**src/rtl/ex_muldiv.sv**
```systemverilog
// EX-stage iterative multiply/divide unit owning the architectural HI/LO pair.
// Shift-add multiply, restoring divide with a sign-fixup cycle; stalls HI/LO consumers while busy.
module ex_muldiv #(
  parameter int WIDTH    = 32,
  parameter bit FAST_MUL = 1'b0
) (
  input  logic             clk,
  input  logic             rst,
  input  logic             special_ex,
  input  logic [5:0]       funct_ex,
  input  logic [WIDTH-1:0] rs_ex,
  input  logic [WIDTH-1:0] rt_ex,
  input  logic             cancel,
  output logic             busy,
  output logic             stall_ex,
  output logic [WIDTH-1:0] mf_data,
  output logic [WIDTH-1:0] hi_o,
  output logic [WIDTH-1:0] lo_o
);

  localparam int CW = $clog2(WIDTH) + 1;

  localparam logic [5:0] F_MFHI  = 6'h10;
  localparam logic [5:0] F_MTHI  = 6'h11;
  localparam logic [5:0] F_MFLO  = 6'h12;
  localparam logic [5:0] F_MTLO  = 6'h13;
  localparam logic [5:0] F_MULT  = 6'h18;
  localparam logic [5:0] F_MULTU = 6'h19;
  localparam logic [5:0] F_DIV   = 6'h1a;
  localparam logic [5:0] F_DIVU  = 6'h1b;

  typedef enum logic [1:0] {
    S_IDLE = 2'd0,
    S_MUL  = 2'd1,
    S_DIV  = 2'd2,
    S_FIX  = 2'd3
  } state_t;

  state_t           state;
  logic [CW-1:0]    cnt;
  logic [WIDTH-1:0] acc;      // product high half / partial remainder
  logic [WIDTH-1:0] qr;       // multiplier bits / quotient bits
  logic [WIDTH-1:0] mcand;    // multiplicand / divisor magnitude
  logic             neg_q;
  logic             neg_r;
  logic             div_zero;
  logic [WIDTH-1:0] dvd_raw;

  // Decode
  logic is_mfhi, is_mthi, is_mflo, is_mtlo, is_mul, is_div, hilo_op, start;
  logic signed_op, rs_neg, rt_neg;
  logic [WIDTH-1:0] rs_mag, rt_mag;

  assign is_mfhi   = special_ex && (funct_ex == F_MFHI);
  assign is_mthi   = special_ex && (funct_ex == F_MTHI);
  assign is_mflo   = special_ex && (funct_ex == F_MFLO);
  assign is_mtlo   = special_ex && (funct_ex == F_MTLO);
  assign is_mul    = special_ex && ((funct_ex == F_MULT) || (funct_ex == F_MULTU));
  assign is_div    = special_ex && ((funct_ex == F_DIV) || (funct_ex == F_DIVU));
  assign hilo_op   = is_mfhi || is_mthi || is_mflo || is_mtlo || is_mul || is_div;
  assign start     = (state == S_IDLE) && (is_mul || is_div) && !cancel;

  assign signed_op = !funct_ex[0];
  assign rs_neg    = signed_op && rs_ex[WIDTH-1];
  assign rt_neg    = signed_op && rt_ex[WIDTH-1];
  assign rs_mag    = rs_neg ? (~rs_ex + 1'b1) : rs_ex;
  assign rt_mag    = rt_neg ? (~rt_ex + 1'b1) : rt_ex;

  assign stall_ex  = busy && hilo_op;
  assign mf_data   = is_mfhi ? hi_o : (is_mflo ? lo_o : '0);

  // Multiply datapath: one shift-add step, or a full product when FAST_MUL
  logic [WIDTH:0]     mul_sum;
  logic [2*WIDTH-1:0] mul_step;
  logic [2*WIDTH-1:0] fast_prod;
  logic [2*WIDTH-1:0] mul_mag;
  logic [2*WIDTH-1:0] mul_res;

  assign mul_sum   = {1'b0, acc} + (qr[0] ? {1'b0, mcand} : '0);
  assign mul_step  = {mul_sum, qr[WIDTH-1:1]};
  assign fast_prod = {{WIDTH{1'b0}}, mcand} * {{WIDTH{1'b0}}, qr};
  assign mul_mag   = FAST_MUL ? fast_prod : mul_step;
  assign mul_res   = neg_q ? (~mul_mag + 1'b1) : mul_mag;

  // Restoring divide step: the remainder always fits WIDTH bits after the compare
  logic [WIDTH:0]   div_shift;
  logic [WIDTH:0]   div_diff;
  logic             div_ok;
  logic [WIDTH-1:0] q_fix, r_fix;

  assign div_shift = {acc, qr[WIDTH-1]};
  assign div_diff  = div_shift - {1'b0, mcand};
  assign div_ok    = !div_diff[WIDTH];
  assign q_fix     = neg_q ? (~qr + 1'b1) : qr;
  assign r_fix     = neg_r ? (~acc + 1'b1) : acc;

  always_ff @(posedge clk or posedge rst) begin
    if (rst) begin
      state    <= S_IDLE;
      busy     <= 1'b0;
      cnt      <= '0;
      hi_o     <= '0;
      lo_o     <= '0;
      acc      <= '0;
      qr       <= '0;
      mcand    <= '0;
      neg_q    <= 1'b0;
      neg_r    <= 1'b0;
      div_zero <= 1'b0;
      dvd_raw  <= '0;
    end else begin
      case (state)
        S_IDLE: begin
          if (start) begin
            state    <= is_mul ? S_MUL : S_DIV;
            busy     <= 1'b1;
            cnt      <= (is_mul && FAST_MUL) ? '0 : CW'(WIDTH - 1);
            acc      <= '0;
            qr       <= is_mul ? rt_mag : rs_mag;
            mcand    <= is_mul ? rs_mag : rt_mag;
            neg_q    <= rs_neg ^ rt_neg;
            neg_r    <= rs_neg;
            div_zero <= (rt_ex == '0);
            dvd_raw  <= rs_ex;
          end else begin
            if (is_mthi) hi_o <= rs_ex;
            if (is_mtlo) lo_o <= rs_ex;
          end
        end
        S_MUL: begin
          if (cancel) begin
            state <= S_IDLE;
            busy  <= 1'b0;
          end else begin
            acc <= mul_step[2*WIDTH-1:WIDTH];
            qr  <= mul_step[WIDTH-1:0];
            if (cnt == '0) begin
              {hi_o, lo_o} <= mul_res;
              state        <= S_IDLE;
              busy         <= 1'b0;
            end else begin
              cnt <= cnt - CW'(1);
            end
          end
        end
        S_DIV: begin
          if (cancel) begin
            state <= S_IDLE;
            busy  <= 1'b0;
          end else begin
            acc <= div_ok ? div_diff[WIDTH-1:0] : div_shift[WIDTH-1:0];
            qr  <= {qr[WIDTH-2:0], div_ok};
            if (cnt == '0) state <= S_FIX;
            else           cnt   <= cnt - CW'(1);
          end
        end
        S_FIX: begin
          state <= S_IDLE;
          busy  <= 1'b0;
          if (!cancel) begin
            // Divide by zero leaves the dividend in HI and all ones in LO
            lo_o <= div_zero ? '1 : q_fix;
            hi_o <= div_zero ? dvd_raw : r_fix;
          end
        end
        default: begin
          state <= S_IDLE;
          busy  <= 1'b0;
        end
      endcase
    end
  end

endmodule

```
**config.mk**
```make
export PLATFORM = ihp-sg13g2
export DESIGN_NAME = ex_muldiv
export DESIGN_NICKNAME = d
export VERILOG_FILES = /design/src/rtl/ex_muldiv.sv
export SDC_FILE = /design/constraint.sdc
export NUM_CORES = 1
export LEC_CHECK = 0
export BUFFER_PORTS_ARGS = -buffer_cell sg13g2_buf_2
export CORE_MARGIN = 20
export CORE_UTILIZATION = 60
export DETAILED_ROUTE_END_ITERATION = 10
export PLACE_DENSITY = 0.79
export RECOVER_POWER = 100
export REMOVE_ABC_BUFFERS = 1
export SYNTH_ARGS = -nofsm -noshare
export SYNTH_HDL_FRONTEND = slang
export SYNTH_SLANG_ARGS = --single-unit
```
**constraint.sdc**
```tcl
create_clock -name clk -period 8.49 [get_ports clk]
set_input_delay 1.2735 -clock clk [delete_from_list [all_inputs] [get_ports clk]]
set_output_delay 1.2735 -clock clk [all_outputs]
set_load 0.01 [all_outputs]
```
# Word-level counts from Yosys, hierarchy flattened
# Cells that the tools add are included.
# word_totals
reg_bits	204
in_bits	74
output_inout_bits	98
word_cells	135
# classes
add_sub_neg	8
n_eq_ne	24
muxes	49
bitwise_logic	6
reduce_logical	36
# op_table
cell	n
two-way mux 32 bit	28
one-hot mux 32 bit (3 select lines)	4
adder 32 x 1 -> 32 bit, second input constant	4
inverter 32 bit	4
adder 64 x 1 -> 64 bit, second input constant	1
two-way mux 64 bit	1
inverter 64 bit	1
== test 6 x 5 -> 1 bit, second input constant	8
adder 32 x 32 -> 33 bit	1
subtractor 33 x 32 -> 33 bit	1
logical NOT 32 bit	1
inequality test 2 bit, second input constant	11
two-way mux 6 bit	3
two-way mux 2 bit	6
one-hot mux 6 bit (2 select lines)	1
AND reduction 6 bit	2
logical AND 1 bit	11
logical OR 1 bit	8
one-hot mux 2 bit (4 select lines)	1
AND reduction 4 bit	2
logical NOT 6 bit	1
inequality test 3 bit, second input constant	2
AND reduction 3 bit	2
nonzero test 3 bit	2
other kinds (11)	17

# Longest topological paths before layout
# depth
depth_word	8
ltp_mapped	23
mapped_depth_nobuf	15

# Least setup slack after synthesis
# Ideal clock, no wire load.
# synth_path
path_type	input -> register
from	input rt_ex[0]
to	register mcand[31]
setup_time_ns	0.118
t_arrival_ns	3.517
required_time_ns	8.372
slack_ns	4.855
cell_stages	18
n_path_buf	3
path_cell_list	buf_1 nor4_2 and4_1 buf_1 nand4_1 nor3_2 nand4_1 or3_1 or2_1 buf_1 nor3_2 nand3b_1 nor3_2 nand3_1 o21ai_1 and2_1 mux2_1 mux2_1
# synth_via
elab_chain_len	4
# synth_lines
item	line_no	text
start, declared	12	input logic [WIDTH-1:0] rt_ex,
inverter 32 bit	67	assign rt_mag = rt_neg ? (~rt_ex + 1'b1) : rt_ex;
adder 32 x 1 -> 32 bit	67	
two-way mux 32 bit	67	
two-way mux 32 bit	120	mcand <= is_mul ? rs_mag : rt_mag;
end signal, assigned	120	
end, declared	43	logic [WIDTH-1:0] mcand;
# No other way between the ends.
# A chain may end at the register's enable or synchronous reset.

# Worst setup path in the final report
# layout_path
from	register qr[2]
to	register hi_o[30]
# layout_via
elab_chain_len	6
# layout_lines
item	line_no	text
start, declared	42	logic [WIDTH-1:0] qr;
start signal, assigned	119	qr <= is_mul ? rt_mag : rs_mag;
start signal, assigned	136	qr <= mul_step[WIDTH-1:0];
start signal, assigned	152	qr <= {qr[WIDTH-2:0], div_ok};
inverter 64 bit	83	assign mul_res = neg_q ? (~mul_mag + 1'b1) : mul_mag;
adder 64 x 1 -> 64 bit	83	
two-way mux 64 bit	83	
two-way mux 32 bit	137	if (cnt == '0) begin
two-way mux 32 bit	131	if (cancel) begin
one-hot mux 32 bit (3 select lines)	112	case (state)
end signal, assigned	126	if (is_mthi) hi_o <= rs_ex;
end signal, assigned	138	{hi_o, lo_o} <= mul_res;
end signal, assigned	163	hi_o <= div_zero ? dvd_raw : r_fix;
end, declared	17	output logic [WIDTH-1:0] hi_o,
# No other way between the ends. The select of a mux whose other input is x is not followed.

==> reports/results.txt <==
Status: completed
Class of the worst hold path: reg2reg
Initial antenna violation count: 0
Highest ir drop seen on vdd: 3.492 mV
First drt pass iteration count: 5
Clk_skew: 0.005764 ns
Synthesized area per cell: 12.46 µm²
FF-to-FF setup slack: 4.17 ns
Clock Latency Late Sink: 0.31 ns
Finish-stage setup viols: 0
Cts repair resizes: 0
Routability cong.: 0.6094
GRT Overall Usage: 15.29%
YS warnings: 1
Number of routed nets with antenna violations: 0
Bufs on Longest Clock Path: 3
Post-layout min period: 4.322 ns
HPWL after DPL: 82.33 mm
Post-route setup TNS: 0 ns
Seq/Total Area, Yosys: 26.84%
Final Non-Filler Cells: 3129
Area grow syn2layout: 3.902%
Wirelength per Cell: 32.45 µm
Final Hold Fails: 0
Fin. max-slew vios: 0
CTS tree: done
Count leader, synth: o21ai_1
Min-Delay Endpoint: dvd_raw[23]$_DFFE_PP0P_
Via/cell ratio: 7.357
First-pass GRT wire length: 152.0 mm
R2r worst-path depth: 15
Power Density: 131.0 mW/mm²
Unique masters post-synth: 39
Crit path launch type: register
Fmax: 231.4 MHz
Rows: 65
Die Area: 0.08360 mm²
Root buf cell: buf_8
Io pins: 172
Core Footprint: 0.06109 mm²
Total grt overflow: 0
Leakage: 1.582 µW
Top cell type's share of synthesized area: 26.84%
Nets: 3202
Post-route DRC: 0
Clk sink count: 204
Min-Delay Path Depth: 2
Cell accounting for the most synthesized area: dfrbpq_1
FF-to-FF End: hi_o[30]$_DFFE_PP0P_
Synth area leaders: dfrbpq_1 27%, o21ai_1 9.6%, xnor2_1 7.3%, nand2_1 6.2%, a21oi_1 5.8%
Port bufs: 171
Die Span Y: 289.1 µm
Slew at the pin closest to its max-slew limit: 0.5501 ns
Cts bufs inserted: 31
Total Routed Length: 101.5 mm
Starting Density: 60.97%
Number of max-cap violations: 0
Most frequent cells after synthesis: 393 x o21ai_1, 320 x nand2_1, 292 x buf_1
Initial DRC count: 2144
Crit. End Element: register
Cts hold-fix bufs: 0
Die width: 289.1 µm
Critical path arrival: 4.50 ns
RSZ-0062 raised after global routing: false
Clock slew at reported path FFs: 0.03 ns
WS Path Type: reg2reg
Share of cells above drive strength 1: 3.899%
Yosys reg bits: 204
Required time of the worst setup path: 8.67 ns
Power, Total: 5068 µW
Largest net degree at the start of global routing: 9
Top FF cell, synth: dfrbpq_1
Setup bufs post-CTS: 0
Filler Cells Inserted: 3338
Post-Place Cells: 3095
Diode count: 0
WHS: 0.2880 ns
Htree depth: 2
Vias post-DR: 23020
Synthesized area: 0.03724 mm²
Normalized max-slew margin: 78.06%
CP Max Fanout: 8
Part of the cycle the worst path needs: 50.91%
Mapped Cells: 2990
Worst Min Path Start: dvd_raw[23]$_DFFE_PP0P_
Tap Cells: 0
R2R Path Start: qr[2]$_DFFE_PP0P_
Pins over their fanout limit: 0
Vias in the first global route: 20840
[area by class of cell]
cell class	instances	area [µm²]	area share [%]
clock buffers	33	1388	3.587
clock inverters	1	10.89	0.02813
inverters	129	713.1	1.843
multi-input cells	2281	22970	59.36
flip-flops and latches	204	9994	25.83
repair buffers	481	3622	9.359
[stage by stage]
step / area [µm²] / setup slack [ns] / util (%)
after floorplan: 33760 / 3.551 / -
after global placement: 37560 / 4.568 / 61.48
after detailed placement: 37560 / 4.485 / 61.48
after CTS: 38960 / 4.510 / 63.77
after global routing: 38700 / 3.851 / 63.34
final: 38700 / 4.168 / 63.34
[cell usage in the layout (no fill, tap or decap), types with 95 or more instances in the layout]
| master | n |
|---|---|
| buf_1 | 409 |
| o21ai_1 | 393 |
| xor2_1 | 97 |
| a21oi_1 | 240 |
| nor2_1 | 277 |
| inv_1 | 127 |
| a22oi_1 | 95 |
| nand2_1 | 320 |
| xnor2_1 | 187 |
| dfrbpq_1 | 204 |
[where the power goes]
group	internal [µW]	total [µW]	switching, µW
sequential	1670	1900	235
clock	520	827	305
combinational	881	2340	1460
[cells by family after synthesis]
| group | count (synthesis) | share of synthesized area [%] |
|---|---|---|
| XOR/XNOR | 284 | 11.07 |
| AO/OA/AOI/OAI | 842 | 22.47 |
| AND/OR/NAND/NOR | 1091 | 25.23 |
| multiplexers | 64 | 3.118 |
| buffers and inverters | 505 | 11.28 |
| flip-flops | 204 | 26.84 |
[critical path: stages (launching register included)]
cell and delay, ns:
dfrbpq_1 0.25, or3_2 0.23, or3_1 0.23, or3_1 0.29
or4_1 0.39, nor4_1 0.39, and3_1 0.22, nand4_1 0.16
a221oi_1 0.32, and4_1 0.30, nand4_1 0.24, nor4_1 0.36
nand3_1 0.21, and4_1 0.15, nor4_1 0.31, o21ai_1 0.12
[how the worst max path moves through the flow]
stage / slack [ns] / start / end / depth (start not counted)
floorplan: 3.55 / rst / acc[0]$_DFFE_PP0P_ / 1
global placement: 4.57 / funct_ex[4] / mf_data[14] / 10
detailed placement: 4.49 / rs_ex[1] / mcand[31]$_DFFE_PP0P_ / 16
CTS: 4.51 / funct_ex[4] / mf_data[10] / 10
global route: 3.85 / acc[1]$_DFFE_PP0P_ / hi_o[30]$_DFFE_PP0P_ / 16
finish: 4.17 / qr[2]$_DFFE_PP0P_ / hi_o[30]$_DFFE_PP0P_ / 15
[sequential cells by signal, indices dropped and copies added (netlist names), 2 cells and up]
register / count
acc: 32
dvd_raw: 32
hi_o: 32
lo_o: 32
mcand: 32
qr: 32
cnt: 6
state: 2
[metal layers]
layer	vias up	part of all wire (%)	wire [µm]	track usage (%)
Metal5	-	0.16	167	0
Metal4	29	12	12210	2.134
Metal3	1668	43	43180	22.79
Metal2	10800	45	45980	38.06
Metal1	10530	-	-	-
(Power assumes the default switching activity.)
